## src/rtl/mem_wb_stage_pkg.sv

```systemverilog
// Shared defines for the MEM/WB stage: default widths, load-type encodings, zero word.
package mem_wb_stage_pkg;

  localparam int unsigned DefDataW = 32;
  localparam int unsigned DefRegAw = 5;

  localparam logic [DefDataW-1:0] ZeroWord = '0;

  typedef enum logic [2:0] {
    LdLw  = 3'b000,
    LdLb  = 3'b001,
    LdLbu = 3'b010,
    LdLh  = 3'b011,
    LdLhu = 3'b100
  } load_type_e;

endpackage

```

## src/rtl/mem_wb_stage_load_align.sv

```systemverilog
// Load aligner: picks the addressed byte/halfword from a little-endian word and extends it.
module mem_wb_stage_load_align
  import mem_wb_stage_pkg::*;
#(
  parameter int unsigned DATA_W = DefDataW
) (
  input  logic [DATA_W-1:0] i_rdata,
  input  logic [1:0]        i_addr_lo,
  input  logic [2:0]        i_load_type,
  output logic [DATA_W-1:0] o_data
);

  logic [7:0]  w_byte;
  logic [15:0] w_half;

  // Lane select; addr_lo[0] is deliberately ignored for halfwords (no misalignment trap).
  always_comb begin
    w_byte = i_rdata[7:0];
    unique case (i_addr_lo)
      2'd0: w_byte = i_rdata[7:0];
      2'd1: w_byte = i_rdata[15:8];
      2'd2: w_byte = i_rdata[23:16];
      2'd3: w_byte = i_rdata[31:24];
      default: w_byte = i_rdata[7:0];
    endcase
    w_half = i_addr_lo[1] ? i_rdata[31:16] : i_rdata[15:0];
  end

  // Extension by load kind; unknown encodings fall back to a full-word load.
  always_comb begin
    o_data = i_rdata;
    case (i_load_type)
      LdLb:    o_data = {{(DATA_W-8){w_byte[7]}}, w_byte};
      LdLbu:   o_data = {{(DATA_W-8){1'b0}}, w_byte};
      LdLh:    o_data = {{(DATA_W-16){w_half[15]}}, w_half};
      LdLhu:   o_data = {{(DATA_W-16){1'b0}}, w_half};
      default: o_data = i_rdata;
    endcase
  end

endmodule

```

## src/rtl/mem_wb_stage.sv

```systemverilog
// MEM/WB pipeline register: aligns load data, gates $0 writes, handles stall/flush, counts retires.
module mem_wb_stage
  import mem_wb_stage_pkg::*;
#(
  parameter int unsigned DATA_W = DefDataW,
  parameter int unsigned REG_AW = DefRegAw
) (
  input  logic              clk,
  input  logic              rst,
  input  logic              i_stall,
  input  logic              i_flush,
  input  logic              i_mem_valid,
  input  logic              i_mem_we,
  input  logic [REG_AW-1:0] i_mem_wreg,
  input  logic [DATA_W-1:0] i_mem_alu_result,
  input  logic              i_mem_is_load,
  input  logic [2:0]        i_mem_load_type,
  input  logic [1:0]        i_mem_addr_lo,
  input  logic [DATA_W-1:0] i_mem_rdata,
  output logic              o_wb_valid,
  output logic              o_wb_we,
  output logic [REG_AW-1:0] o_wb_write_reg,
  output logic [DATA_W-1:0] o_wb_write_data,
  output logic [31:0]       o_instret
);

  logic [DATA_W-1:0] w_load_data;
  logic [DATA_W-1:0] w_data_d;
  logic              w_we_d;

  logic              r_valid;
  logic              r_we;
  logic [REG_AW-1:0] r_wreg;
  logic [DATA_W-1:0] r_data;
  logic [31:0]       r_instret;

  mem_wb_stage_load_align #(
    .DATA_W (DATA_W)
  ) u_load_align (
    .i_rdata     (i_mem_rdata),
    .i_addr_lo   (i_mem_addr_lo),
    .i_load_type (i_mem_load_type),
    .o_data      (w_load_data)
  );

  // Next-state write data and enable; a write to $0 never reaches the register file.
  always_comb begin
    w_data_d = i_mem_is_load ? w_load_data : i_mem_alu_result;
    w_we_d   = i_mem_valid & i_mem_we & (i_mem_wreg != '0);
  end

  // Stage registers with priority rst > flush > stall > capture; flush keeps instret.
  always_ff @(posedge clk) begin
    if (rst) begin
      r_valid   <= 1'b0;
      r_we      <= 1'b0;
      r_wreg    <= '0;
      r_data    <= ZeroWord[DATA_W-1:0];
      r_instret <= '0;
    end else if (i_flush) begin
      r_valid <= 1'b0;
      r_we    <= 1'b0;
      r_wreg  <= '0;
      r_data  <= ZeroWord[DATA_W-1:0];
    end else if (!i_stall) begin
      r_valid <= i_mem_valid;
      r_we    <= w_we_d;
      r_wreg  <= i_mem_wreg;
      r_data  <= w_data_d;
      if (i_mem_valid) begin
        r_instret <= r_instret + 32'd1;
      end
    end
  end

  assign o_wb_valid      = r_valid;
  assign o_wb_we         = r_we;
  assign o_wb_write_reg  = r_wreg;
  assign o_wb_write_data = r_data;
  assign o_instret       = r_instret;

endmodule

```

## config.mk

```make
export PLATFORM = ihp-sg13g2
export DESIGN_NAME = mem_wb_stage
export DESIGN_NICKNAME = d
export VERILOG_FILES = /design/src/rtl/mem_wb_stage_pkg.sv /design/src/rtl/mem_wb_stage_load_align.sv /design/src/rtl/mem_wb_stage.sv
export SDC_FILE = /design/constraint.sdc
export NUM_CORES = 1
export LEC_CHECK = 0
export ABC_AREA = 1
export BUFFER_PORTS_ARGS = -buffer_cell sg13g2_buf_2
export CAP_MARGIN = 0
export CORE_UTILIZATION = 40
export DETAILED_ROUTE_END_ITERATION = 7
export PLACE_DENSITY = 0.63
export SLEW_MARGIN = 20
export SYNTH_ARGS = -nofsm -noshare
export SYNTH_HDL_FRONTEND = slang
export SYNTH_SLANG_ARGS = --single-unit
export TNS_END_PERCENT = 1
```

## constraint.sdc

```tcl
create_clock -name clk -period 3 [get_ports clk]
set_input_delay 0 -clock clk [delete_from_list [all_inputs] [get_ports clk]]
set_output_delay 0 -clock clk [all_outputs]
set_load 0.02 [all_outputs]
```

==> results.txt, run 1 <==
Area contributors post-synth: dfrbpq_1, a21oi_1, o21ai_1
vias per std cell: 5.241
R2R cell count: 15
synthesized instance count: 480
routed via count: 4135
worst r2r src: o_instret[0]$_SDFFE_PP0P_
DIE AREA: 0.02783 sq mm
final critical-path required period: 2705 ps
Arrival @ worst endpoint: 2920 ps
Overflow after GRT: 0
critical path capture point type: flop
flop-to-flop setup slack: 300 ps
max-fanout violation count: 1
Final setup viols: 0
WL/cell: 23.48 microns
Worst Setup SP: o_instret[0]$_SDFFE_PP0P_
first-pass GRT wire length: 28430 microns
maximum vdd drop: 2494 uV
CP cell instances: nand2_1 -> nor2b_1 -> nand4_1 -> nor3_2 -> nand4_1 -> nor3_2 -> nand4_1 -> nor3_2 -> nand4_1 -> nor3_2 -> nand4_1 -> nor3_2 -> nand3_1 -> nand2b_1 -> nor2b_2
largest area contributor in the netlist: dfrbpq_1
Worst EP required: 3220 ps
Post-CTS Setup Repair Bufs: 0
final cycle utilization of the critical path: 0.9016
Die W: 166.8 microns
failing checks: fanout limit
fin. max-slew vios: 0
Slowest Stage Delay on Critical Path: 230 ps
Root Driver: buf_4
maxcap violations: 0
Port Buffers: 151
DRT iter0 DRCs: 213
leakage power: 480.6 nW
Tapcell Cnt: 0
ANT cells: 0
relative slew slack: 0.8365
Antenna Nets Post-Route: 0
setup_tns: 0 ps
Final Skew: 4.804 ps
GP Congestion: 0.5558
reg2reg end: o_instret[31]$_SDFFE_PP0P_
GRT Resource Usage Total: 0.09079
Clock Latency Late Sink: 330 ps
Distinct cells, synth: 22
Hold Path Cell Cnt: 5
DRC Markers: 0
Worst Path Max Fanout: 6
Seq/Total Area, Yosys: 0.5004
Yosys reg bits: 71
worst slew pin tran: 410.0 ps
Max Fclk: 0.3697 GHz
initial antenna violation count: 0
DRT Pass-1 Iters: 4
critical setup path kind: reg2reg
DP HPWL: 14490 microns
Site Rows: 34
post-CTS resize count: 0
Fin. Hold Viols: 0
hold-fix buffers at CTS: 53
status: complete, but fails checks
PD cells: 222.2 mW/mm^2
top cell type's share of synthesized area: 0.5004
dpl cell area: 0.008887 sq mm
type of the worst min-delay path: in2reg
CTS Buf Count: 17
Core ar.: 0.01690 sq mm
Max clock buf depth: 2
largest net degree at the start of global routing: 17
synthesized area: 0.006951 sq mm
Worst-path clk slew: 30 ps
CTS tree: built
Mapped Avg Cell Area: 14.48 sq um
IO Pins: 152
Nets: 863
Clock Sinks: 71
via count of the first global-routing pass: 4287
Layout area overhead: 46.88%
cell area after layout: 0.01021 sq mm
crit path capture: o_instret[31]$_SDFFE_PP0P_
RSZ-0062 raised after global routing: false
Die Height: 166.8 microns
H-tree level count: 4
fraction of layout cells with a size suffix above 1: 0.2243
Yosys warnings: 1
initial core utilization: 0.4112
startpoint types: flop
Routed WL: 18530 microns
Crit-path slowest cell: nand4_1
## stage by stage
stage | hold slack, ps | util | total power, mW | cells | setup slack, ps
2_1_floorplan | 104.2 | - | 1.446 | 550 | 661.1
3_3_place_gp | 186.7 | 0.5258 | 1.538 | 709 | 434.0
3_5_place_dp | 188.6 | 0.5258 | 1.541 | 709 | 312.9
4_1_cts | 0.8401 | 0.6030 | 2.281 | 788 | 313.8
5_1_grt | 13.43 | 0.6040 | 2.354 | 789 | 22.67
6_report | 5.834 | 0.6040 | 2.269 | 789 | 295.1
## Yosys cell counts (all sizes together)
cell    number
buf         30
nand2b       9
tiehi        1
nor3        34
nor2        41
nand4        7
a221oi       1
o21ai       72
nand2       53
a22oi       11
nor4         1
nand3        5
mux2         7
dfrbpq      71
a21oi       75
nor2b       16
inv         46
## layout make-up
cell class                      count  area, sq um
Tie cell                           71        515.3
Clock inverter                      9        48.99
Fill cell                         936         6693
Multi-Input combinational cell    332         2992
Timing Repair Buffer              243         2527
Inverter                           46        255.8
Clock buffer                       17        391.9
Sequential cell                    71         3478
## per-layer routing
metal / vias up / GRT usage / wire length [microns]
Metal2: 1816 / 0.2346 / 9816
Metal1: 2224 / - / -
Metal3: 95 / 0.1370 / 7942
Metal4: 0 / 0.003599 / 767
Metal5: - / 0 / 0
## critical path: cells and delay by family, from the launching register on
family,cells,cell delay [ps]
flip-flops,1,200
AND/OR/NAND/NOR,15,2390
## how the worst min path moves through the flow
stage                         start                          endpoint  slack, ps
finish              i_mem_rdata[26]  o_wb_write_data[26]$_SDFFE_PP0N_          6
global route        i_mem_rdata[26]  o_wb_write_data[26]$_SDFFE_PP0N_         10
CTS                  i_mem_rdata[3]   o_wb_write_data[3]$_SDFFE_PP0N_        0.8
detailed placement              rst         o_instret[1]$_SDFFE_PP0P_        190
global placement                rst         o_instret[2]$_SDFFE_PP0P_        190
floorplan             i_mem_wreg[1]    o_wb_write_reg[1]$_SDFFE_PP0N_        100
## placed cells by master (no fill, tap or decap), drive strengths merged
cell	instances
tiehi	71
o21ai	72
nand4	7
nor4	1
a22oi	11
nand2	53
a21oi	75
nor3	34
buf	206
inv	55
nor2	41
a221oi	1
nor2b	16
dfrbpq	71
mux2	7
nand2b	9
nand3	5
dlygate4sd3	54
## cell families (layout without fill, tap and decap cells)
group,after synthesis,count (layout),share of synthesized area
compound gates,159,159,0.2111
buf+inv,76,315,0.06813
flops,71,71,0.5004
mux,7,7,0.01827
other cells,1,71,0.001044
simple gates,166,166,0.2010
## report_power, final
group,internal (mW),switching [mW]
Sequential,1.31,0.00854
Combinational,0.125,0.138
Clock,0.411,0.278
Power figures use the tool's default switching activity.
==> run 2: changes to the inputs <==
CTS_BUF_LIST = sg13g2_buf_4   (was not set)
PLACE_DENSITY = 0.66   (was 0.63)
clock period = 2.4 ns   (was 3 ns; I/O delays follow)
==> results.txt, run 2 (synthesis results as in run 1) <==
status: complete, but fails checks
failing checks: fanout limit
Comb pwr share: 0.124
DIE AREA: 0.02783 sq mm
ANT cells: 0
Tapcell Cnt: 0
RSZ-0062 raised after global routing: true
Metal2 wire length: 9958 microns
fraction of layout cells with a size suffix above 1: 0.2313
Clk pwr share: 0.221
CTS tree: built
final critical-path required period: 2351 ps
dpl cell area: 0.008916 sq mm
Clock Sinks: 71
Arrival @ worst endpoint: 2520 ps
Antenna Nets Post-Route: 0
startpoint types: primary input
Die W: 166.8 microns
critical setup path kind: in2reg
Metal4 wire len: 871 microns
leading cell type in the layout, fill and taps excluded: buf_2
leakage power: 476.9 nW
routed via count: 4182
initial core utilization: 0.4112
via count of the first global-routing pass: 4151
critical path capture point type: flop
Overflow after GRT: 0
Nets: 874
largest net degree at the start of global routing: 17
IO Pins: 152
GP Congestion: 0.5999
# fillers: 970
initial antenna violation count: 0
type of the worst min-delay path: in2reg
Fin. Hold Viols: 0
Max clock buf depth: 2
vias per std cell: 5.228
WL/cell: 23.02 microns
max-fanout violation count: 1
Final Skew: 4.728 ps
Reg power frac: 0.654
Max Fclk: 0.4254 GHz
DRT iter0 DRCs: 245
cell area after layout: 0.01009 sq mm
Worst-path clk slew: 50 ps
PD cells: 248.8 mW/mm^2
DP Worst Slack: -53.43 ps
Worst EP required: 2570 ps
worst slew pin tran: 350.9 ps
Routed WL: 18420 microns
final worst slack: 49.49 ps
relative slew slack: 0.8601
Net Switching: 466.1 uW
Site Rows: 34
fin. max-slew vios: 0
Core ar.: 0.01690 sq mm
Layout area overhead: 45.18%
Root Driver: buf_4
CTS Buf Count: 17
Worst Path Max Fanout: 4
first-pass GRT wire length: 27860 microns
maxcap violations: 0
Die Height: 166.8 microns
WL Metal3: 7565 microns
setup_tns: 0 ps
Final setup viols: 0
Port Buffers: 151
Pint: 2.044 mW
Clock Latency Late Sink: 270 ps
switch share: 0.1856
H-tree level count: 4
GRT Resource Usage Total: 0.08767
maximum vdd drop: 4689 uV
final cycle utilization of the critical path: 0.9794
DRT Pass-1 Iters: 4
commonest non-fill, non-tap cells in the layout: buf_2, a21oi_1, o21ai_1, tiehi, dfrbpq_1
DP HPWL: 14200 microns
DRC Markers: 0
run 2: timing repair:
action,in CTS,in global routing
gates resized for setup,0,9
pin swaps,1,11
setup endpoints to repair,1,8
setup buffers,4,12
endpoints found under the hold margin,40,0
hold buffers,46,0
run 2: area by class of cell:
type,count,area [sq um],area share
Clock buffer,17,246.8,0.02445
Inverter,46,257.6,0.02553
Clock inverter,9,48.99,0.004854
Tie cell,71,515.3,0.05106
Multi-Input combinational cell,332,3006,0.2979
Sequential cell,71,3484,0.3452
Timing Repair Buffer,254,2533,0.2510
run 2: path summary, 6_finish.rpt:
check | end | slack, ps | from | cells past startpoint
max reg2reg | o_instret[31]$_SDFFE_PP0P_ | 60 | o_instret[0]$_SDFFE_PP0P_ | 16
max | o_instret[31]$_SDFFE_PP0P_ | 50 | i_mem_valid | 18
min | o_wb_write_data[8]$_SDFFE_PP0N_ | 30 | i_mem_is_load | 3
min reg2reg | o_instret[29]$_SDFFE_PP0P_ | 320 | o_instret[29]$_SDFFE_PP0P_ | 2
run 2: layer usage:
layer / GRT usage / vias up / share of wire
Metal1: - / 2240 / -
Metal2: 0.2272 / 1823 / 0.54
Metal3: 0.1306 / 116 / 0.41
Metal4: 0.004908 / 3 / 0.047
Metal5: 0 / - / 0.0011
run 2: per-stage QoR:
step | instances | hold WS, ps | power, mW | util
after floorplan | 550 | 104.2 | 1.807 | -
after detailed placement | 713 | 185.9 | 1.922 | 0.5275
after global placement | 713 | 180.5 | 1.918 | 0.5275
final | 800 | 29.54 | 2.510 | 0.5970
after global routing | 800 | 10.37 | 2.619 | 0.5970
after CTS | 789 | 4.274 | 2.524 | 0.5912
run 2: power by group through the flow:
| stage | Combinational (mW) | Sequential, mW | Clock, mW |
|---|---|---|---|
| floorplan | 0.132 | 1.68 | 0 |
| global placement | 0.256 | 1.66 | 0 |
| detailed placement | 0.259 | 1.66 | 0 |
| CTS | 0.306 | 1.64 | 0.576 |
| global route | 0.343 | 1.64 | 0.634 |
| finish | 0.312 | 1.64 | 0.556 |
run 2: critical path, cell delays in order:
cell           delay, ps
dlygate4sd3_1        340
buf_2                 80
nand2_2               70
nor2_2                90
nand4_1              160
nor3_2               130
nand4_1              180
nor3_2               180
nand4_1              200
nor3_2               130
nand4_1              170
nor3_2               140
nand4_1              180
nor3_2               150
buf_2                120
nand4_1              100
nand2_1               70
nor2b_2               30
==> run 3: changes to the inputs <==
ABC_AREA = 0   (was 1)
PLACE_DENSITY = 0.65   (was 0.66)
==> results.txt, run 3 <==
DIE AREA: 0.02883 sq mm
xor/xnor share of the synthesized area: 0.04395
type of the worst min-delay path: in2reg
Routed WL: 19720 microns
final worst slack: 671.4 ps
Distinct cells, synth: 33
maxcap violations: 0
Worst Setup SP: o_instret[1]$_SDFFE_PP0P_
hold endpoint: o_wb_write_data[15]$_SDFFE_PP0N_
Metal2 wire length: 10100 microns
critical path capture point type: flop
Die Height: 169.8 microns
Final setup viols: 0
Arrival @ worst endpoint: 1880 ps
Layout Utilization: 0.5897
CTS Buf Count: 17
failing checks: fanout limit
Core ar.: 0.01778 sq mm
top cell type's share of synthesized area: 0.4787
H-tree level count: 4
post-synthesis compound-gate area fraction: 0.1898
GP Congestion: 0.5744
initial antenna violation count: 0
Fin. Hold Viols: 0
commonest non-fill, non-tap cells in the layout: buf_2, o21ai_1, dlygate4sd3_1, dfrbpq_1, tiehi
leading cell type in the layout, fill and taps excluded: buf_2
largest area contributor in the netlist: dfrbpq_1
Final Skew: 9.116 ps
worst slew pin tran: 484.2 ps
cell area after layout: 0.01049 sq mm
Worst EP required: 2550 ps
Layout area overhead: 44.29%
dpl cell area: 0.009030 sq mm
critical setup path kind: reg2reg
Max clock buf depth: 2
Crit-path slowest cell: nand4_1
mux cell area share after synthesis: 0.01773
Layout Cells excl Fill: 778
Max Fclk: 0.5785 GHz
DP Worst Slack: 659.8 ps
switch share: 0.1840
Hold Startpoint: i_mem_rdata[15]
Reg power frac: 0.654
flop-to-flop setup slack: 670 ps
Antenna Nets Post-Route: 0
fraction of layout cells with a size suffix above 1: 0.2198
critical path's most frequent cell: and4_1
GRT Resource Usage Total: 0.09423
Pint: 2.040 mW
Overflow after GRT: 0
Yosys reg bits: 71
Clock Latency Late Sink: 280 ps
final cycle utilization of the critical path: 0.7203
PD cells: 238.5 mW/mm^2
setup_tns: 0 ps
Clock Sinks: 71
WL Metal3: 8693 microns
fin. max-slew vios: 0
Final Power: 2.501 mW
CTS tree: built
cell count after placement: 681
main flop type after synthesis: dfrbpq_1
Site Rows: 35
Worst-path clk slew: 50 ps
Hold Path Cell Cnt: 3
RSZ-0062 raised after global routing: false
relative slew slack: 0.8069
Fin Hold WS: 13.08 ps
DRC Markers: 0
Worst Path Max Fanout: 8
via count of the first global-routing pass: 4493
CP cell instances: and4_1 -> and4_1 -> nand4_1 -> buf_1 -> or3_1 -> a21oi_1
Area contributors post-synth: dfrbpq_1, o21ai_1, nand2_1
count leader, synth: o21ai_1
Tapcell Cnt: 0
WL/cell: 25.34 microns
DRT iter0 DRCs: 292
Die W: 169.8 microns
Comb pwr share: 0.118
synth cell count leaders: o21ai_1, dfrbpq_1, nand2_1, a21oi_1, nor2_1
worst r2r src: o_instret[1]$_SDFFE_PP0P_
initial core utilization: 0.4087
DRT Pass-1 Iters: 5
Seq/Total Area, Yosys: 0.4787
first-pass GRT wire length: 30580 microns
largest net degree at the start of global routing: 17
reg2reg end: o_instret[28]$_SDFFE_PP0P_
synthesized area: 0.007267 sq mm
Slowest Stage Delay on Critical Path: 450 ps
Metal4 wire len: 920 microns
Net Switching: 460.2 uW
Root Driver: buf_4
simple logic cell fraction of the synthesized area: 0.2137
startpoint types: flop
ANT cells: 0
Clk pwr share: 0.228
routed via count: 4376
vias per std cell: 5.625
status: complete, but fails checks
DP HPWL: 15220 microns
max-fanout violation count: 1
IO Pins: 152
R2R cell count: 6
Nets: 852
Post-CTS Setup Repair Bufs: 0
main combinational cell family by area after synthesis: simple AND/OR/NAND/NOR gates
leakage power: 522.9 nW
Port Buffers: 151
maximum vdd drop: 2967 uV
Yosys warnings: 1
final critical-path required period: 1729 ps
Mapped Avg Cell Area: 15.66 sq um
synthesized instance count: 464
[run 3: layer usage]
metal | share of wire | global-route usage
Metal2 | 0.51 | 0.2379
Metal3 | 0.44 | 0.1470
Metal4 | 0.047 | 0.002057
Metal5 | 0.000051 | 0
[run 3: what timing repair did]
action                                 CTS  global route
hold buffers                            71             0
resized for setup                        0             0
endpoints found under the hold margin   40             0
[run 3: final cells by class]
type,instances,area (sq um)
fillers,952,7296
flip-flops and latches,71,3478
multi-input cells,346,3380
repair buffers,254,2762
tie cells,71,515.3
clock buffers,17,246.8
inverters,10,54.43
clock inverters,9,48.99
[run 3: worst max path at each step]
stage | to | slack (ps)
floorplan | o_instret[31]$_SDFFE_PP0P_ | 1040
global placement | o_instret[29]$_SDFFE_PP0P_ | 720
detailed placement | o_instret[28]$_SDFFE_PP0P_ | 660
CTS | o_instret[28]$_SDFFE_PP0P_ | 640
global route | o_instret[28]$_SDFFE_PP0P_ | 510
finish | o_instret[28]$_SDFFE_PP0P_ | 670
[run 3: power groups by stage]
stage	Clock [mW]	Sequential (mW)	Combinational, mW
floorplan	0	1.67	0.111
global placement	0	1.66	0.223
detailed placement	0	1.66	0.225
CTS	0.586	1.64	0.288
global route	0.641	1.64	0.320
finish	0.570	1.64	0.294
[run 3: logic make-up (layout without fill, tap and decap cells)]
kind of cell              after synthesis  after routing
muxes                                   6              6
and+or+nand+nor                       176            176
AOI/OAI and AO/OA                     142            142
other                                   1             71
buffers and inverters                  46            290
DFF                                    71             71
xor gates and xnor gates               22             22
[run 3: worst max-delay path: cells and delay by family (launching register included)]
family | cells | cell delay (ps)
compound gates | 1 | 80
buf+inv | 1 | 230
simple gates | 4 | 1050
flops | 1 | 240
